File: config.mk
export PLATFORM = ihp-sg13g2
export DESIGN_NAME = mem_arbiter
export DESIGN_NICKNAME = d
export VERILOG_FILES = /design/src/rtl/mem_arbiter_pkg.sv /design/src/rtl/mem_arbiter_byte_seq.sv /design/src/rtl/mem_arbiter.sv
export SDC_FILE = /design/constraint.sdc
export NUM_CORES = 1
export LEC_CHECK = 0
export BUFFER_PORTS_ARGS = -buffer_cell sg13g2_buf_2
export CELL_PAD_IN_SITES_DETAIL_PLACEMENT = 1
export CELL_PAD_IN_SITES_GLOBAL_PLACEMENT = 2
export CORE_MARGIN = 18
export CORE_UTILIZATION = 39
export CTS_CLUSTER_DIAMETER = 100
export DETAILED_ROUTE_END_ITERATION = 10
export PLACE_DENSITY = 0.8
export REMOVE_ABC_BUFFERS = 1
export SETUP_SLACK_MARGIN = 0.3
export SYNTH_ARGS = -nofsm -noshare
export SYNTH_HDL_FRONTEND = slang
export SYNTH_HIERARCHICAL = 1
export SYNTH_SLANG_ARGS = --single-unit
File: constraint.sdc
create_clock -name clk_in -period 1.9 [get_ports clk_in]
set_clock_uncertainty 0.15 [all_clocks]
set_input_delay 0.095 -clock clk_in [delete_from_list [all_inputs] [get_ports clk_in]]
set_output_delay 0.095 -clock clk_in [all_outputs]
set_load 0.05 [all_outputs]
File: src/rtl/mem_arbiter_pkg.sv
// Shared constants and helpers for the memory arbiter.
//   - address / word geometry and IO decode base
//   - LSB access size encodings and size -> byte-count decode
//   - FSM state and grant-owner encodings
package mem_arbiter_pkg;

  localparam int unsigned AddressWidth = 32;
  localparam int unsigned WordBytes    = 4;
  localparam logic [31:0] IoBase       = 32'h0003_0000;

  localparam logic [1:0] SizeB = 2'b00;
  localparam logic [1:0] SizeH = 2'b01;
  localparam logic [1:0] SizeW = 2'b10;

  typedef enum logic [1:0] {StIdle, StIfRd, StLsRd, StLsWr} state_e;
  typedef enum logic {GrantIf = 1'b0, GrantLsb = 1'b1} grant_e;

  // Reserved encoding 2'b11 is treated as a full word.
  function automatic logic [2:0] size_to_bytes(input logic [1:0] size);
    case (size)
      SizeB:   return 3'd1;
      SizeH:   return 3'd2;
      SizeW:   return 3'(WordBytes);
      default: return 3'(WordBytes);
    endcase
  endfunction

endpackage

File: src/rtl/mem_arbiter_byte_seq.sv
// Byte sequencer for the arbiter: issue/capture byte counters, byte address
// generation and little-endian split/assemble of the data word.
// Ports:
//   i_clk, i_rst_n       clock, asynchronous active-low reset
//   i_en                 advance enable (global ready)
//   i_clr                clear both counters
//   i_tx_inc, i_rx_inc   bump issue / capture counter (saturate at WORD_BYTES)
//   i_base, i_wdata      latched base address and store word
//   i_rdata, i_din       partially assembled load word and incoming RAM byte
//   o_tx_idx, o_rx_idx   current issue / capture byte index
//   o_addr               base + issue index (wraps)
//   o_wbyte              store byte selected by the issue index
//   o_word               i_rdata with byte o_rx_idx replaced by i_din
module mem_arbiter_byte_seq
  import mem_arbiter_pkg::*;
#(
  parameter int unsigned ADDR_WIDTH = AddressWidth,
  parameter int unsigned WORD_BYTES = WordBytes
) (
  input  logic                    i_clk,
  input  logic                    i_rst_n,
  input  logic                    i_en,
  input  logic                    i_clr,
  input  logic                    i_tx_inc,
  input  logic                    i_rx_inc,
  input  logic [ADDR_WIDTH-1:0]   i_base,
  input  logic [8*WORD_BYTES-1:0] i_wdata,
  input  logic [8*WORD_BYTES-1:0] i_rdata,
  input  logic [7:0]              i_din,
  output logic [2:0]              o_tx_idx,
  output logic [2:0]              o_rx_idx,
  output logic [ADDR_WIDTH-1:0]   o_addr,
  output logic [7:0]              o_wbyte,
  output logic [8*WORD_BYTES-1:0] o_word
);

  localparam logic [2:0] MaxCnt = 3'(WORD_BYTES);

  logic [2:0] r_tx;
  logic [2:0] r_rx;

  always_ff @(posedge i_clk or negedge i_rst_n) begin
    if (!i_rst_n) begin
      r_tx <= '0;
      r_rx <= '0;
    end else if (i_en) begin
      if (i_clr) begin
        r_tx <= '0;
        r_rx <= '0;
      end else begin
        if (i_tx_inc && (r_tx < MaxCnt)) r_tx <= r_tx + 3'd1;
        if (i_rx_inc && (r_rx < MaxCnt)) r_rx <= r_rx + 3'd1;
      end
    end
  end

  assign o_tx_idx = r_tx;
  assign o_rx_idx = r_rx;
  assign o_addr   = i_base + {{(ADDR_WIDTH-3){1'b0}}, r_tx};

  always_comb begin
    o_wbyte = '0;
    o_word  = i_rdata;
    for (int b = 0; b < WORD_BYTES; b++) begin
      if (r_tx == 3'(b)) o_wbyte = i_wdata[8*b +: 8];
      if (r_rx == 3'(b)) o_word[8*b +: 8] = i_din;
    end
  end

endmodule

File: src/rtl/mem_arbiter.sv
// Arbitrates the single byte-wide RAM/IO port between instruction fetch (IF)
// and the load/store buffer (LSB). Multi-byte accesses go one byte per cycle,
// loads are assembled little-endian and zero-extended, and each requester gets
// a one-cycle done pulse. The RAM read port is assumed to pause with rdy_in.
// Ports:
//   clk_in, rst_in, rdy_in                  clock, async active-low reset, global ready
//   mem_din_in/mem_dout_out/mem_a_out/mem_wr_out  RAM byte port
//   io_buffer_full_in                       stalls IO writes while high
//   if_mem_req_in/addr_in, mem_if_done_out/data_out           IF word fetch
//   lsb_mem_req/wr/size/addr/data_in, mem_lsb_done/data_out   LSB load/store
//   rob_mem_rst_in                          flush: aborts reads, stores complete
module mem_arbiter
  import mem_arbiter_pkg::*;
#(
  parameter int unsigned ADDR_WIDTH = AddressWidth,
  parameter int unsigned WORD_BYTES = WordBytes,
  parameter logic [31:0] IO_BASE    = IoBase
) (
  input  logic                    clk_in,
  input  logic                    rst_in,
  input  logic                    rdy_in,
  input  logic [7:0]              mem_din_in,
  output logic [7:0]              mem_dout_out,
  output logic [ADDR_WIDTH-1:0]   mem_a_out,
  output logic                    mem_wr_out,
  input  logic                    io_buffer_full_in,
  input  logic                    if_mem_req_in,
  input  logic [ADDR_WIDTH-1:0]   if_mem_addr_in,
  output logic                    mem_if_done_out,
  output logic [8*WORD_BYTES-1:0] mem_if_data_out,
  input  logic                    lsb_mem_req_in,
  input  logic                    lsb_mem_wr_in,
  input  logic [1:0]              lsb_mem_size_in,
  input  logic [ADDR_WIDTH-1:0]   lsb_mem_addr_in,
  input  logic [8*WORD_BYTES-1:0] lsb_mem_data_in,
  output logic                    mem_lsb_done_out,
  output logic [8*WORD_BYTES-1:0] mem_lsb_data_out,
  input  logic                    rob_mem_rst_in
);

  state_e                  r_state;
  grant_e                  r_last_grant;
  logic [ADDR_WIDTH-1:0]   r_base, r_mem_a;
  logic [8*WORD_BYTES-1:0] r_wdata, r_rdata, r_if_data, r_lsb_data;
  logic [2:0]              r_nbytes;
  logic                    r_is_io, r_a_vld, r_s_vld;
  logic [7:0]              r_mem_dout;
  logic                    r_mem_wr, r_if_done, r_lsb_done;

  logic [2:0]              w_tx_idx, w_rx_idx;
  logic [ADDR_WIDTH-1:0]   w_addr;
  logic [7:0]              w_wbyte;
  logic [8*WORD_BYTES-1:0] w_word;
  logic                    w_clr, w_tx_inc, w_rx_inc;

  // A requester whose done is showing still has its stale request up.
  logic w_if_elig, w_lsb_elig, w_pick_lsb, w_grant;
  assign w_if_elig  = if_mem_req_in && !r_if_done;
  assign w_lsb_elig = lsb_mem_req_in && !r_lsb_done;
  assign w_pick_lsb = w_lsb_elig && (!w_if_elig || (r_last_grant == GrantIf));
  assign w_grant    = (r_state == StIdle) && !rob_mem_rst_in && (w_if_elig || w_lsb_elig);

  logic w_new_io, w_new_stall, w_io_stall, w_tx_left, w_last_rx;
  assign w_new_io    = (lsb_mem_addr_in[17:16] == IO_BASE[17:16]);
  assign w_new_stall = w_pick_lsb && lsb_mem_wr_in && w_new_io && io_buffer_full_in;
  assign w_io_stall  = r_is_io && io_buffer_full_in;
  assign w_tx_left   = (w_tx_idx < r_nbytes);
  // Address issued at Ei is sampled by the RAM at E(i+1); its byte is taken at E(i+2).
  assign w_last_rx   = r_s_vld && (w_rx_idx == (r_nbytes - 3'd1));

  always_comb begin
    w_clr    = 1'b0;
    w_tx_inc = 1'b0;
    w_rx_inc = 1'b0;
    unique case (r_state)
      StIdle: begin
        if (w_grant) w_tx_inc = !w_new_stall;
        else         w_clr    = 1'b1;
      end
      StIfRd, StLsRd: begin
        if (rob_mem_rst_in || w_last_rx) begin
          w_clr = 1'b1;
        end else begin
          w_tx_inc = w_tx_left;
          w_rx_inc = r_s_vld;
        end
      end
      StLsWr: begin
        if (!w_tx_left) w_clr    = 1'b1;
        else            w_tx_inc = !w_io_stall;
      end
      default: w_clr = 1'b1;
    endcase
  end

  mem_arbiter_byte_seq #(
    .ADDR_WIDTH (ADDR_WIDTH),
    .WORD_BYTES (WORD_BYTES)
  ) u_byte_seq (
    .i_clk    (clk_in),
    .i_rst_n  (rst_in),
    .i_en     (rdy_in),
    .i_clr    (w_clr),
    .i_tx_inc (w_tx_inc),
    .i_rx_inc (w_rx_inc),
    .i_base   (r_base),
    .i_wdata  (r_wdata),
    .i_rdata  (r_rdata),
    .i_din    (mem_din_in),
    .o_tx_idx (w_tx_idx),
    .o_rx_idx (w_rx_idx),
    .o_addr   (w_addr),
    .o_wbyte  (w_wbyte),
    .o_word   (w_word)
  );

  always_ff @(posedge clk_in or negedge rst_in) begin
    if (!rst_in) begin
      r_state      <= StIdle;
      r_last_grant <= GrantIf;
      r_base       <= '0;
      r_mem_a      <= '0;
      r_wdata      <= '0;
      r_rdata      <= '0;
      r_if_data    <= '0;
      r_lsb_data   <= '0;
      r_nbytes     <= '0;
      r_is_io      <= 1'b0;
      r_a_vld      <= 1'b0;
      r_s_vld      <= 1'b0;
      r_mem_dout   <= '0;
      r_mem_wr     <= 1'b0;
      r_if_done    <= 1'b0;
      r_lsb_done   <= 1'b0;
    end else if (rdy_in) begin
      r_if_done  <= 1'b0;
      r_lsb_done <= 1'b0;
      unique case (r_state)
        StIdle: begin
          if (w_grant) begin
            r_rdata <= '0;
            r_s_vld <= 1'b0;
            if (w_pick_lsb) begin
              r_last_grant <= GrantLsb;
              r_base       <= lsb_mem_addr_in;
              r_mem_a      <= lsb_mem_addr_in;
              r_nbytes     <= size_to_bytes(lsb_mem_size_in);
              r_wdata      <= lsb_mem_data_in;
              r_is_io      <= w_new_io;
              if (lsb_mem_wr_in) begin
                r_state    <= StLsWr;
                r_mem_dout <= lsb_mem_data_in[7:0];
                r_mem_wr   <= !w_new_stall;
                r_a_vld    <= 1'b0;
              end else begin
                r_state <= StLsRd;
                r_a_vld <= 1'b1;
              end
            end else begin
              r_last_grant <= GrantIf;
              r_base       <= if_mem_addr_in;
              r_mem_a      <= if_mem_addr_in;
              r_nbytes     <= 3'(WORD_BYTES);
              r_is_io      <= 1'b0;
              r_state      <= StIfRd;
              r_a_vld      <= 1'b1;
            end
          end
        end
        StIfRd, StLsRd: begin
          if (rob_mem_rst_in) begin
            // Aborted read: also swallows a done that would land on this edge.
            r_state <= StIdle;
            r_a_vld <= 1'b0;
            r_s_vld <= 1'b0;
          end else begin
            r_s_vld <= r_a_vld;
            if (r_s_vld) r_rdata <= w_word;
            if (w_last_rx) begin
              r_state <= StIdle;
              r_a_vld <= 1'b0;
              r_s_vld <= 1'b0;
              if (r_state == StIfRd) begin
                r_if_done <= 1'b1;
                r_if_data <= w_word;
              end else begin
                r_lsb_done <= 1'b1;
                r_lsb_data <= w_word;
              end
            end else if (w_tx_left) begin
              r_mem_a <= w_addr;
              r_a_vld <= 1'b1;
            end else begin
              r_a_vld <= 1'b0;
            end
          end
        end
        StLsWr: begin
          // Committed stores ignore the flush.
          if (!w_tx_left) begin
            r_mem_wr   <= 1'b0;
            r_lsb_done <= 1'b1;
            r_state    <= StIdle;
          end else if (w_io_stall) begin
            r_mem_wr <= 1'b0;
          end else begin
            r_mem_a    <= w_addr;
            r_mem_dout <= w_wbyte;
            r_mem_wr   <= 1'b1;
          end
        end
        default: r_state <= StIdle;
      endcase
    end
  end

  assign mem_a_out        = r_mem_a;
  assign mem_dout_out     = r_mem_dout;
  assign mem_wr_out       = r_mem_wr && rdy_in;
  assign mem_if_done_out  = r_if_done;
  assign mem_if_data_out  = r_if_data;
  assign mem_lsb_done_out = r_lsb_done;
  assign mem_lsb_data_out = r_lsb_data;

endmodule

# == Word-level counts from Yosys, hierarchy flattened ==
# Cells that the tools add are included.
# totals
ff_bits,218
output_inout_bits,107
elab_cells,170
# op_classes
addsub,4
order_cmp,3
eq_ne,23
muxes,76
bitwise,3
reduce_logical,43
# op_table
op,n
$mux 32,10
$mux 8,13
$pmux 32 s3,1
$pmux 32 s2,1
$add 32x3->32,1
$mux 1,32
$ne 2x2->1 const B,10
$reduce_and 5->1,4
$pmux 8 s2,1
$mux 3,5
$reduce_and 7->1,2
$logic_and 1x1->1,13
$eq 3x2->1 const B,4
$mux 2,5
$pmux 1 s2,4
$reduce_and 4->1,2
$reduce_bool 2->1,4
$add 3x1->3 const B,2
$eq 2x2->1 const B,3
$eq 3x1->1 const B,2
$logic_not 1->1,6
$logic_not 3->1,2
$lt 3x3->1 const B,2
$pmux 1 s3,2
other kinds (13),21

# == Longest topological paths before layout ==
# Gate-level depths: netlist of the first run.
# logic_depth
depth_word,14
depth_mapped,12
mapped_depth_nobuf,11

# == Modules after synthesis ==
# Netlist of the first run, hierarchy kept.
# by_module_without_submodules
module,instances,cells_each,area_per_inst_um2
mem_arbiter,1,810,17082.5
mem_arbiter_byte_seq,1,191,2712.4

# == Least setup slack after synthesis of the first run ==
# Ideal clock, no wire load.
# synth_timing
path_kind,flip-flop to flip-flop
from,register u_byte_seq.r_rx[1] (netlist: u_byte_seq/o_rx_idx[1])
to,register u_byte_seq.r_tx[1] (netlist: u_byte_seq/o_tx_idx[1])
arrival_time_ns,1.373
setup_slack_ns,0.248
path_stages_with_launch,12
path_buffers,1
path_cell_list,dfrbpq_1 > xnor2_1 > mux2_1 > and3_1 > buf_2 > nor3_1 > o21ai_1 > nand2_1 > nor2b_1 > a21oi_1 > o21ai_1 > o21ai_1
# synth_via
elab_chain_len,8
word_cells_on_any_way,11
classes_between,1 x eq/ne; 5 x mux; 5 x reduce/logical
# synth_rtl
item,line,rtl
start: declaration,mem_arbiter_byte_seq.sv:40,logic [2:0] r_rx;
start signal: assignment,mem_arbiter_byte_seq.sv:52,if (i_rx_inc && (r_rx < MaxCnt)) r_rx <= r_rx + 3'd1;
$eq 3x3->1,mem_arbiter.sv:69,assign w_last_rx = r_s_vld && (w_rx_idx == (r_nbytes - 3'd1));
$logic_and 1x1->1,mem_arbiter.sv:69,
$logic_or 1x1->1,mem_arbiter.sv:81,if (rob_mem_rst_in || w_last_rx) begin
$mux 1,mem_arbiter.sv:81,
$pmux 1 s3,mem_arbiter.sv:75,unique case (r_state)
named net w_tx_inc,mem_arbiter.sv:54,"logic w_clr, w_tx_inc, w_rx_inc;"
$logic_and 1x1->1,mem_arbiter_byte_seq.sv:51,if (i_tx_inc && (r_tx < MaxCnt)) r_tx <= r_tx + 3'd1;
$reduce_bool 2->1 (no line),--,
$reduce_and 2->1 (no line),--,
end signal: assignment,mem_arbiter_byte_seq.sv:51,
end: declaration,mem_arbiter_byte_seq.sv:39,logic [2:0] r_tx;
# The timed path passes the listed nets, and every way through them passes these cells.
# A chain may end at the register's enable or synchronous reset.

# == Worst setup path after layout of the first run ==
# layout_timing
from,register r_base[8]
to,register r_mem_a[10] (netlist: mem_a_out[10])
# layout_via
elab_chain_len,5
word_cells_on_any_way,7
classes_between,1 x add/sub; 6 x mux
# layout_rtl
item,line,rtl
start: declaration,mem_arbiter.sv:43,"logic [ADDR_WIDTH-1:0] r_base, r_mem_a;"
start signal: assignment,mem_arbiter.sv:145,r_base <= lsb_mem_addr_in;
start signal: assignment,mem_arbiter.sv:161,r_base <= if_mem_addr_in;
$add 32x3->32 *,mem_arbiter_byte_seq.sv:59,"assign o_addr = i_base + {{(ADDR_WIDTH-3){1'b0}}, r_tx};"
named net w_addr[10],mem_arbiter.sv:51,logic [ADDR_WIDTH-1:0] w_addr;
$mux 32,mem_arbiter.sv:190,end else if (w_tx_left) begin
$mux 32,mem_arbiter.sv:179,if (w_last_rx) begin
$mux 32,mem_arbiter.sv:171,if (rob_mem_rst_in) begin
$pmux 32 s3 *,mem_arbiter.sv:138,unique case (r_state)
end signal: assignment,mem_arbiter.sv:146,r_mem_a <= lsb_mem_addr_in;
end signal: assignment,mem_arbiter.sv:191,r_mem_a <= w_addr;
end signal: assignment,mem_arbiter.sv:207,r_mem_a <= w_addr;
end: declaration,mem_arbiter.sv:43,
# The timed path passes the listed nets; every way through them passes the cells marked *. The select of a mux whose other input is x is not followed.

==> results of run 1 <==
cell type report:
type | instances | share of cell area [%]
clock buffers | 34 | 5.41
repair buffers | 528 | 21.9
multi-input cells | 696 | 31.8
inverters | 20 | 0.432
flip-flops and latches | 218 | 40.5
placed cells by master (no fill, tap or decap), types with 29 or more instances in the layout:
cell type / Yosys / layout
buf_2: 26 / 256
a21oi_1: 102 / 95
dlygate4sd3_1: 0 / 110
buf_8: 13 / 31
mux2_1: 177 / 177
nor2_1: 81 / 70
buf_1: 24 / 127
and2_1: 47 / 44
dfrbpq_1: 218 / 200
buf_16: 0 / 29
o21ai_1: 60 / 60
nand2_1: 89 / 84
sequential cells by signal (all words and copies together), names as in the netlist, 8 cells and up:
register / flops
r_rdata: 32
mem_dout_out: 8
mem_lsb_data_out: 32
mem_a_out: 32
r_wdata: 32
mem_if_data_out: 32
r_base: 32
repair_timing:
| item | in CTS | in global routing |
|---|---|---|
| setup buffers | 23 | 33 |
| hold buffers | 110 | 0 |
| endpoints found under the hold margin | 144 | 0 |
| resized for setup | 42 | 88 |
| pin swaps | 17 | 49 |
| setup endpoints to repair | 147 | 187 |
power breakdown:
group          internal, uW  total, uW  switching, uW
combinational          2140       4850           2700
clock                  2400       3720           1320
sequential             7960       8580            620
total                 12500      17200           4640
cell families after synthesis:
| logic type | share of synthesized area (%) |
|---|---|
| muxes | 18.0 |
| AOI/OAI and AO/OA | 8.02 |
| DFF | 54.0 |
| buffers and inverters | 4.46 |
| and+or+nand+nor | 12.8 |
| xor gates and xnor gates | 2.79 |
worst reg2reg max path, stage delays in order (launching register included):
cell and delay, ns:
dfrbpq_2 0.20, nand4_1 0.15, buf_2 0.13, buf_1 0.07
buf_1 0.06, buf_1 0.07, buf_1 0.07, buf_1 0.07
buf_2 0.08, buf_8 0.07, nor4_2 0.09, xor2_1 0.13
nor2_1 0.05, a21oi_1 0.08, mux2_1 0.10
how the worst min path moves through the flow:
stage                       startpoint                      end  slack [ns]  cells past startpoint
CTS                  io_buffer_full_in     r_mem_wr$_DFFE_PN0P_        0.02                      5
global route         io_buffer_full_in     r_mem_wr$_DFFE_PN0P_        0.07                      5
finish               io_buffer_full_in     r_mem_wr$_DFFE_PN0P_        0.07                      5
floorplan           lsb_mem_size_in[0]  r_nbytes[0]$_DFFE_PN0P_        0.03                      1
detailed placement  lsb_mem_size_in[0]  r_nbytes[0]$_DFFE_PN0P_        0.11                      2
global placement    lsb_mem_size_in[0]  r_nbytes[0]$_DFFE_PN0P_         0.1                      2
stage by stage:
step,std cells,hold slack [ns]
after global placement,1296,0.0982
final,1496,0.0677
after detailed placement,1296,0.111
after CTS,1463,0.0230
after global routing,1496,0.0658
after floorplan,934,0.0268
layer usage:
| metal | up-vias | wire length (um) | GRT usage, % |
|---|---|---|---|
| Metal1 | 4636 | - | - |
| Metal2 | 4246 | 26600 | 22.3 |
| Metal3 | 90 | 20700 | 14.2 |
| Metal4 | 2 | 395 | 0 |
| Metal5 | - | 4 | 0 |
==> metrics, run 1 <==
register bit total from synthesis=around 220; setup_tns=0 ns; vias in the first global route=9914; Reg2Reg Setup Slack=roughly 0.21 ns; largest net degree at the start of global routing=9; via density per instance=~6; CP Cell Sequence=nand4_1, buf_2, buf_1, buf_1, buf_1, buf_1, buf_1, buf_2, buf_8, nor4_2, xor2_1, nor2_1, a21oi_1, mux2_1; DP Area=between 20000 and 25000 sq um; R2R depth=14; post-synthesis cell type count=36; multi-input logic area=8430 sq um; DR pass1 iterations=4; crit end category=flop; crit-path leading delay family=buffers and inverters; initial DRC count=between 300 and 400; clock-pin slew on the worst setup and hold paths=~0.03 ns; design area=between 20000 and 30000 sq um; Slew @ Worst Pin=between 0.2 and 0.3 ns; Tmin final=between 1.5 and 2 ns; I/O pins=221; Crit. Startpoint=r_base[8]$_DFFE_PN0P_; register area share after synthesis=54.0%; routability cong.=0.556; most common cell in the netlist=dfrbpq_1; post-DP HPWL=33.9 mm; Leakage=1.57 uW; Tot Pwr=between 15000 and 20000 uW; Critical Path Start Type=flop; tap cells=0; clock sinks=around 220; Max Slew Vio Count=0; die height=approximately 260 um; DRC=0; FILL cells=between 3000 and 4000; Post-Syn Area per Cell=around 20 sq um; Yosys top cell area share=about 54%; pwr dens=648 nW/um^2; Synth Instances=1001; vias post-DR=8974; first-pass GRT wire length=~72 mm; die footprint=between 60000 and 70000 sq um; Core Area=around 50000 sq um; share of post-route cells with drive strength above 1=between 20% and 30%; row cnt=59; most used cell, CP=buf_1; Crit Reg-Reg Endpoint=mem_a_out[10]$_DFFE_PN0P_; Die X=~260 um; Synth warnings=4; total grt overflow=0; post-synth top area cell=dfrbpq_1; most frequent cells after synthesis=dfrbpq_1, mux2_1, a21oi_1; Fmax=between 500 and 600 MHz; worst setup margin=0.210 ns; Synth Flop Type=dfrbpq_1; H-tree depth=2; dpl ws=around 0.07 ns; crit-path max FO=4; Netlist Area Pre-Place=approximately 20000 sq um; Worst R2R Start=r_base[8]$_DFFE_PN0P_; Final Core Density=around 53%; post-DR wirelength/cell=31.8 um; Final period util=approximately nine tenths; FF/Latch Area=~11000 sq um; CP Buf/Inv Count=8; initial antenna violation count=0; final WL=roughly 48 mm; Final Hold Fails=0; CP max stage delay=around 0.20 ns; Max VDD drop=roughly 0.0051 V; CTS root buf=buf_8; max-fanout violation count=0; CTS buffer count=33; Final ANT Viol Nets=0; max-cap viol count=0; Initial Util=between 30% and 40%; final setup violating endpoints=0; Synth-to-Final Area Change=33.7%; Total GRT Usage=under 10%; slowest CP cell=dfrbpq_2; kind of critical path=flop to flop; post-layout net count=approximately 1600; largest cells by area after synthesis=dfrbpq_1, mux2_1, a21oi_1, nand2_1, nor2_1; Worst path depth=14; Critical Path End=mem_a_out[10]$_DFFE_PN0P_; Critical Path RT=1.93 ns; I/O Buffers=220; Worst slew margin=around nine tenths; outcome=finished clean; RSZ-0062 raised after global routing=true; CTS max path bufs=3; WP data arrival=around 1.7 ns; CTS tree=built; min-delay worst type=input port to flop; Worst-Skew Late Latency=around 0.3 ns; diode count=0
Power figures use the tool's default switching activity.
==> run 2: changes to the inputs <==
--- a/config.mk
+++ b/config.mk
@@ -5,14 +5,15 @@
 export SDC_FILE = /design/constraint.sdc
 export NUM_CORES = 1
 export LEC_CHECK = 0
+export ABC_AREA = 0
 export BUFFER_PORTS_ARGS = -buffer_cell sg13g2_buf_2
 export CELL_PAD_IN_SITES_DETAIL_PLACEMENT = 1
 export CELL_PAD_IN_SITES_GLOBAL_PLACEMENT = 2
 export CORE_MARGIN = 18
-export CORE_UTILIZATION = 39
+export CORE_UTILIZATION = 42
 export CTS_CLUSTER_DIAMETER = 100
 export DETAILED_ROUTE_END_ITERATION = 10
-export PLACE_DENSITY = 0.8
+export PLACE_DENSITY = 0.85
 export REMOVE_ABC_BUFFERS = 1
 export SETUP_SLACK_MARGIN = 0.3
 export SYNTH_ARGS = -nofsm -noshare
==> constraint.sdc (replaced) <==
create_clock -name clk_in -period 2.1 [get_ports clk_in]
set_clock_uncertainty 0.15 [all_clocks]
set_input_delay 0.105 -clock clk_in [delete_from_list [all_inputs] [get_ports clk_in]]
set_output_delay 0.105 -clock clk_in [all_outputs]
set_load 0.05 [all_outputs]
==> metrics, run 2 (synthesis gave the netlist of run 1 again) <==
I/O Buffers=220; DR pass1 iterations=4; H-tree depth=2; Leakage=roughly 1.4 uW; CTS buffer count=33; outcome=finished clean; total grt overflow=0; Core Area=46600 sq um; Crit Reg-Reg Endpoint=r_base[4]$_DFFE_PN0P_; kind of critical path=flop to flop; most common cell after layout, fill and taps aside=buf_2; Final ANT Viol Nets=0; max-cap viol count=0; Slew @ Worst Pin=0.595 ns; Max VDD drop=about 0.012 V; design area=between 20000 and 30000 sq um; tap cells=0; first-pass GRT wire length=~70 mm; commonest non-fill, non-tap cells in the layout=buf_2, dfrbpq_1, mux2_1, buf_1, dlygate4sd3_1; Critical Path Start Type=flop; Worst R2R Start=mem_lsb_done_out$_DFFE_PN0P_; placed insts=about 1300; post-DR wirelength/cell=~33 um; Total GRT Usage=about a tenth; diode count=0; initial antenna violation count=0; CTS root buf=buf_8; Worst-Skew Late Latency=0.30 ns; CTS max path bufs=3; Critical Path End=r_base[4]$_DFFE_PN0P_; Critical Path RT=2.12 ns; crit end category=flop; Reg2Reg Setup Slack=approximately 0.4 ns; min-delay worst type=input port to flop; DRC=0; DP Area=22000 sq um; final setup violating endpoints=0; clock-pin slew on the worst setup and hold paths=approximately 0.030 ns; die footprint=64100 sq um; Die X=approximately 250 um; worst hold slack=0.0139 ns; Fmax=between 500 and 600 MHz; Tmin final=approximately 1.7 ns; largest net degree at the start of global routing=9; die height=about 250 um; post-layout net count=1555; Max Slew Vio Count=0; RSZ-0062 raised after global routing=true; Initial Util=42.4%; vias post-DR=8698; row cnt=between 50 and 60; Worst slew margin=approximately 76%; crit-path max FO=8; R2R depth=6; pwr dens=~600 nW/um^2; Final Hold Fails=0; Final period util=just over 80%; routability cong.=0.554; final WL=46.9 mm; Crit. Startpoint=mem_lsb_done_out$_DFFE_PN0P_; I/O pins=~220; Synth-to-Final Area Change=28.5%; via density per instance=approximately 6.0; post-DP HPWL=about 34 mm; non-filler instance count after layout=roughly 1400; initial DRC count=~350; vias in the first global route=approximately 9700; dpl ws=around 0.21 ns; CTS tree=built; WP data arrival=~1.7 ns; share of post-route cells with drive strength above 1=around 22%; Hold Crit Depth=4; worst setup margin=~0.40 ns; max-fanout violation count=0; clock sinks=between 200 and 250
[run 2: routing by layer]
metal | up-vias | wire, um | track usage (%)
Metal4 | 0 | 405 | 0
Metal5 | - | 0 | 0
Metal2 | 4094 | 26000 | 24.0
Metal1 | 4527 | - | -
Metal3 | 77 | 20500 | 14.9
[run 2: layout make-up]
class / instances / area, sq um
inverter: 20 / 109
timing repair buffer: 472 / 4920
clock buffer: 34 / 1430
multi-input combinational: 696 / 8280
sequential: 218 / 10700
fill: 2862 / 21200
[run 2: critical path, cell delays in order (launching register included)]
cell and delay, ns:
dfrbpq_1 0.20, nand2b_1 0.12, a21o_2 0.22, buf_2 0.16, a21oi_1 0.19, dlygate4sd3_1 0.45
a21oi_1 0.07
[run 2: through the flow]
stage / setup TNS (ns) / power, uW / utilization (%)
4_1_cts: 0 / 15200 / 54.3
3_3_place_gp: 0 / 11500 / 47.2
3_5_place_dp: 0 / 11700 / 47.2
6_report: 0 / 15200 / 54.5
5_1_grt: 0 / 15900 / 54.5
2_1_floorplan: -105.92 / 10300 / -
[run 2: power breakdown]
part	internal, uW	switching [uW]	total (uW)
registers	7190	590	7780
clock network	2170	1190	3360
logic	1770	2330	4100
total	11100	4110	15200
[run 2: timing repair]
action                                  4_1_cts  5_1_grt
resized for setup                             6       22
endpoints found under the setup margin       57       71
pin swaps                                     4        5
hold buffers                                108        0
setup buffers                                 8        6
hold endpoints to repair                    119        0
[run 2: worst min-delay path by stage]
stage                             from                 endpoint  slack, ns
detailed placement  lsb_mem_size_in[0]  r_nbytes[0]$_DFFE_PN0P_       0.11
finish              lsb_mem_addr_in[8]    r_base[8]$_DFFE_PN0P_       0.01
global placement    lsb_mem_size_in[0]  r_nbytes[0]$_DFFE_PN0P_       0.11
global route             mem_din_in[1]  r_rdata[25]$_DFFE_PN0P_       0.01
floorplan           lsb_mem_size_in[0]  r_nbytes[0]$_DFFE_PN0P_       0.04
CTS                      mem_din_in[1]  r_rdata[25]$_DFFE_PN0P_     0.0005
==> run 3: changes to the inputs <==
--- a/config.mk
+++ b/config.mk
@@ -10,10 +10,10 @@
 export CELL_PAD_IN_SITES_DETAIL_PLACEMENT = 1
 export CELL_PAD_IN_SITES_GLOBAL_PLACEMENT = 2
 export CORE_MARGIN = 18
-export CORE_UTILIZATION = 42
+export CORE_UTILIZATION = 35
 export CTS_CLUSTER_DIAMETER = 100
 export DETAILED_ROUTE_END_ITERATION = 10
-export PLACE_DENSITY = 0.85
+export PLACE_DENSITY = 0.75
 export REMOVE_ABC_BUFFERS = 1
 export SETUP_SLACK_MARGIN = 0.3
 export SYNTH_ARGS = -nofsm -noshare
==> constraint.sdc (replaced) <==
create_clock -name clk_in -period 1.4 [get_ports clk_in]
set_clock_uncertainty 0.15 [all_clocks]
set_input_delay 0.07 -clock clk_in [delete_from_list [all_inputs] [get_ports clk_in]]
set_output_delay 0.07 -clock clk_in [all_outputs]
set_load 0.05 [all_outputs]
==> metrics, run 3 (synthesis gave the netlist of run 1 again) <==
outcome=finished, violations left; failing checks=hold timing, setup timing; pwr dens=approximately 830 nW/um^2; Worst slew margin=88.6%; Crit Reg-Reg Endpoint=r_state[1]$_DFFE_PN0P_; Reg2Reg Setup Slack=-0.24 ns; Leakage=1.73 uW; Max Slew Vio Count=0; dpl ws=-0.277 ns; crit-path max FO=6; Max VDD drop=approximately 0.018 V; Fmax=~610 MHz; Final period util=117%; max-fanout violation count=0; most common cell after layout, fill and taps aside=buf_2; worst setup margin=-0.241 ns; initial DRC count=372; clock-pin slew on the worst setup and hold paths=0.03 ns; Total GRT Usage=just under 9%; Critical Path Start Type=flop; Initial Util=a little over a third; crit end category=flop; Die X=approximately 270 um; H-tree depth=2; Synth-to-Final Area Change=53.0%; DRC=0; Sequential Power Share=between 40 and 50%; hold_sp=rob_mem_rst_in; R2R depth=13; min-delay worst type=input port to flop; Slew @ Worst Pin=roughly 0.29 ns; post-layout net count=roughly 1800; RSZ-0062 raised after global routing=true; switching share of power=between 20% and 30%; diode count=0; final setup violating endpoints=151; CP Buf/Inv Count=9; kind of critical path=flop to flop; initial antenna violation count=0; via density per instance=5.81; CP max stage delay=approximately 0.22 ns; Worst path depth=13; most used cell, CP=buf_1; die footprint=around 75000 sq um; CTS tree=built; commonest non-fill, non-tap cells in the layout=buf_2, dfrbpq_1, buf_1, mux2_1, dlygate4sd3_1; CP Cell Sequence=buf_1, inv_2, a22oi_1, o21ai_1, buf_1, buf_1, buf_1, buf_1, buf_1, buf_1, buf_2, a221oi_1, a21oi_1; I/O Buffers=220; worst hold slack=-0.00572 ns; CTS buffer count=33; share of post-route cells with drive strength above 1=between 30% and 40%; hold path endpoint=r_state[1]$_DFFE_PN0P_; CTS max path bufs=3; setup_tns=-16.95 ns; routability cong.=0.545; first-pass GRT wire length=a little under 80 mm; DR pass1 iterations=4; clock sinks=approximately 220; CTS root buf=buf_8; slowest CP cell=dfrbpq_2; Tot Pwr=around 25000 uW; Worst R2R Start=u_byte_seq/o_tx_idx[1]$_DFFE_PN0P_; crit-path leading delay family=buffers and inverters; post-DP HPWL=36.0 mm; NetSw=around 6800 uW; Tmin final=~1.6 ns; vias post-DR=between 9000 and 10000; I/O pins=about 220; tap cells=0; Hold Crit Depth=5; WP data arrival=roughly 1.7 ns; max-cap viol count=0; largest net degree at the start of global routing=9; die height=approximately 270 um; Clock Power Share=20.3%; Cell Int Power=roughly 18000 uW; Final ANT Viol Nets=0; total grt overflow=0; post-DR wirelength/cell=between 30 and 40 um; Final Hold Fails=1; Core Area=approximately 56000 sq um; Worst-Skew Late Latency=about 0.30 ns; Gate power share=between 30 and 40%; final WL=approximately 52 mm; row cnt=between 60 and 70; vias in the first global route=about 11000; Critical Path RT=1.42 ns
## run 3: cell types whose count changed in the layout (fill, tap and decap cells not counted), moves of 7 or more
cell / previous run / this run
buf_1: 115 / 203
a21oi_1: 101 / 51
a21oi_2: 2 / 52
buf_8: 7 / 56
buf_16: 29 / 74
nand2_1: 89 / 48
nand2_2: 1 / 42
nor2_1: 80 / 41
nor2_2: 2 / 41
buf_2: 240 / 272
dfrbpq_1: 214 / 206
dfrbpq_2: 4 / 12
nor2b_1: 9 / 2
nor2b_2: 2 / 9
## run 3: area by class of cell
type / count / area, sq um
inverters: 20 / 112
fillers: 3402 / 25300
multi-input cells: 696 / 8940
clock buffers: 35 / 1440
repair buffers: 688 / 9090
flip-flops and latches: 218 / 10700
## run 3: timing repair
item | CTS | global route
endpoints found under the hold margin | 199 | 2
endpoints found under the setup margin | 218 | 218
hold buffers | 106 | 1
pin swaps | 70 | 50
gates resized for setup | 268 | 83
setup buffers | 44 | 27
## run 3: per-stage QoR
step / hold WS, ns / utilization (%) / cell area (sq um) / cells
4_1_cts: -0.0272 / 52.9 / 29400 / 1629
3_5_place_dp: 0.0823 / 43.0 / 23900 / 1444
5_1_grt: 0.00167 / 54.5 / 30300 / 1657
6_report: -0.00572 / 54.5 / 30300 / 1657
2_1_floorplan: 0.00180 / - / 19000 / 934
3_3_place_gp: 0.0763 / 43.0 / 23900 / 1444
## run 3: how the worst max path moves through the flow
stage / from / to / slack [ns]
2_1_floorplan: r_state[0]$_DFFE_PN0P_ / r_wdata[0]$_DFFE_PN0P_ / -1.99
4_1_cts: r_base[20]$_DFFE_PN0P_ / mem_a_out[31]$_DFFE_PN0P_ / -0.22
3_3_place_gp: u_byte_seq/o_tx_idx[1]$_DFFE_PN0P_ / mem_a_out[28]$_DFFE_PN0P_ / -0.20
6_report: u_byte_seq/o_tx_idx[1]$_DFFE_PN0P_ / r_state[1]$_DFFE_PN0P_ / -0.24
3_5_place_dp: u_byte_seq/o_tx_idx[1]$_DFFE_PN0P_ / mem_a_out[17]$_DFFE_PN0P_ / -0.28
5_1_grt: u_byte_seq/o_tx_idx[1]$_DFFE_PN0P_ / r_state[1]$_DFFE_PN0P_ / -0.36
## run 3: layer usage
| metal | share of wire, % | track usage, % | wire length (um) | up-vias |
|---|---|---|---|---|
| Metal5 | 0.0077 | 0 | 4 | - |
| Metal4 | 1.5 | 0.0624 | 761 | 2 |
| Metal3 | 42 | 13.2 | 21500 | 112 |
| Metal2 | 57 | 22.4 | 29600 | 4531 |
| Metal1 | - | - | - | 4981 |
## run 3: worst reg2reg max path, stage delays in order (launching register included)
cell and delay, ns:
dfrbpq_2 0.22, buf_1 0.10, inv_2 0.03, a22oi_1 0.11, o21ai_1 0.15, buf_1 0.10, buf_1 0.07, buf_1 0.07
buf_1 0.06, buf_1 0.06, buf_1 0.06, buf_2 0.08, a221oi_1 0.16, a21oi_1 0.10
## run 3: power groups by stage
stage          clock network (uW)  registers (uW)  logic, uW
4_1_cts                      5130           11500       7950
3_5_place_dp                    0           11500       6730
5_1_grt                      5340           11600       9160
3_3_place_gp                    0           11400       6610
2_1_floorplan                   0           12400       3020
6_report                     5080           11500       8490
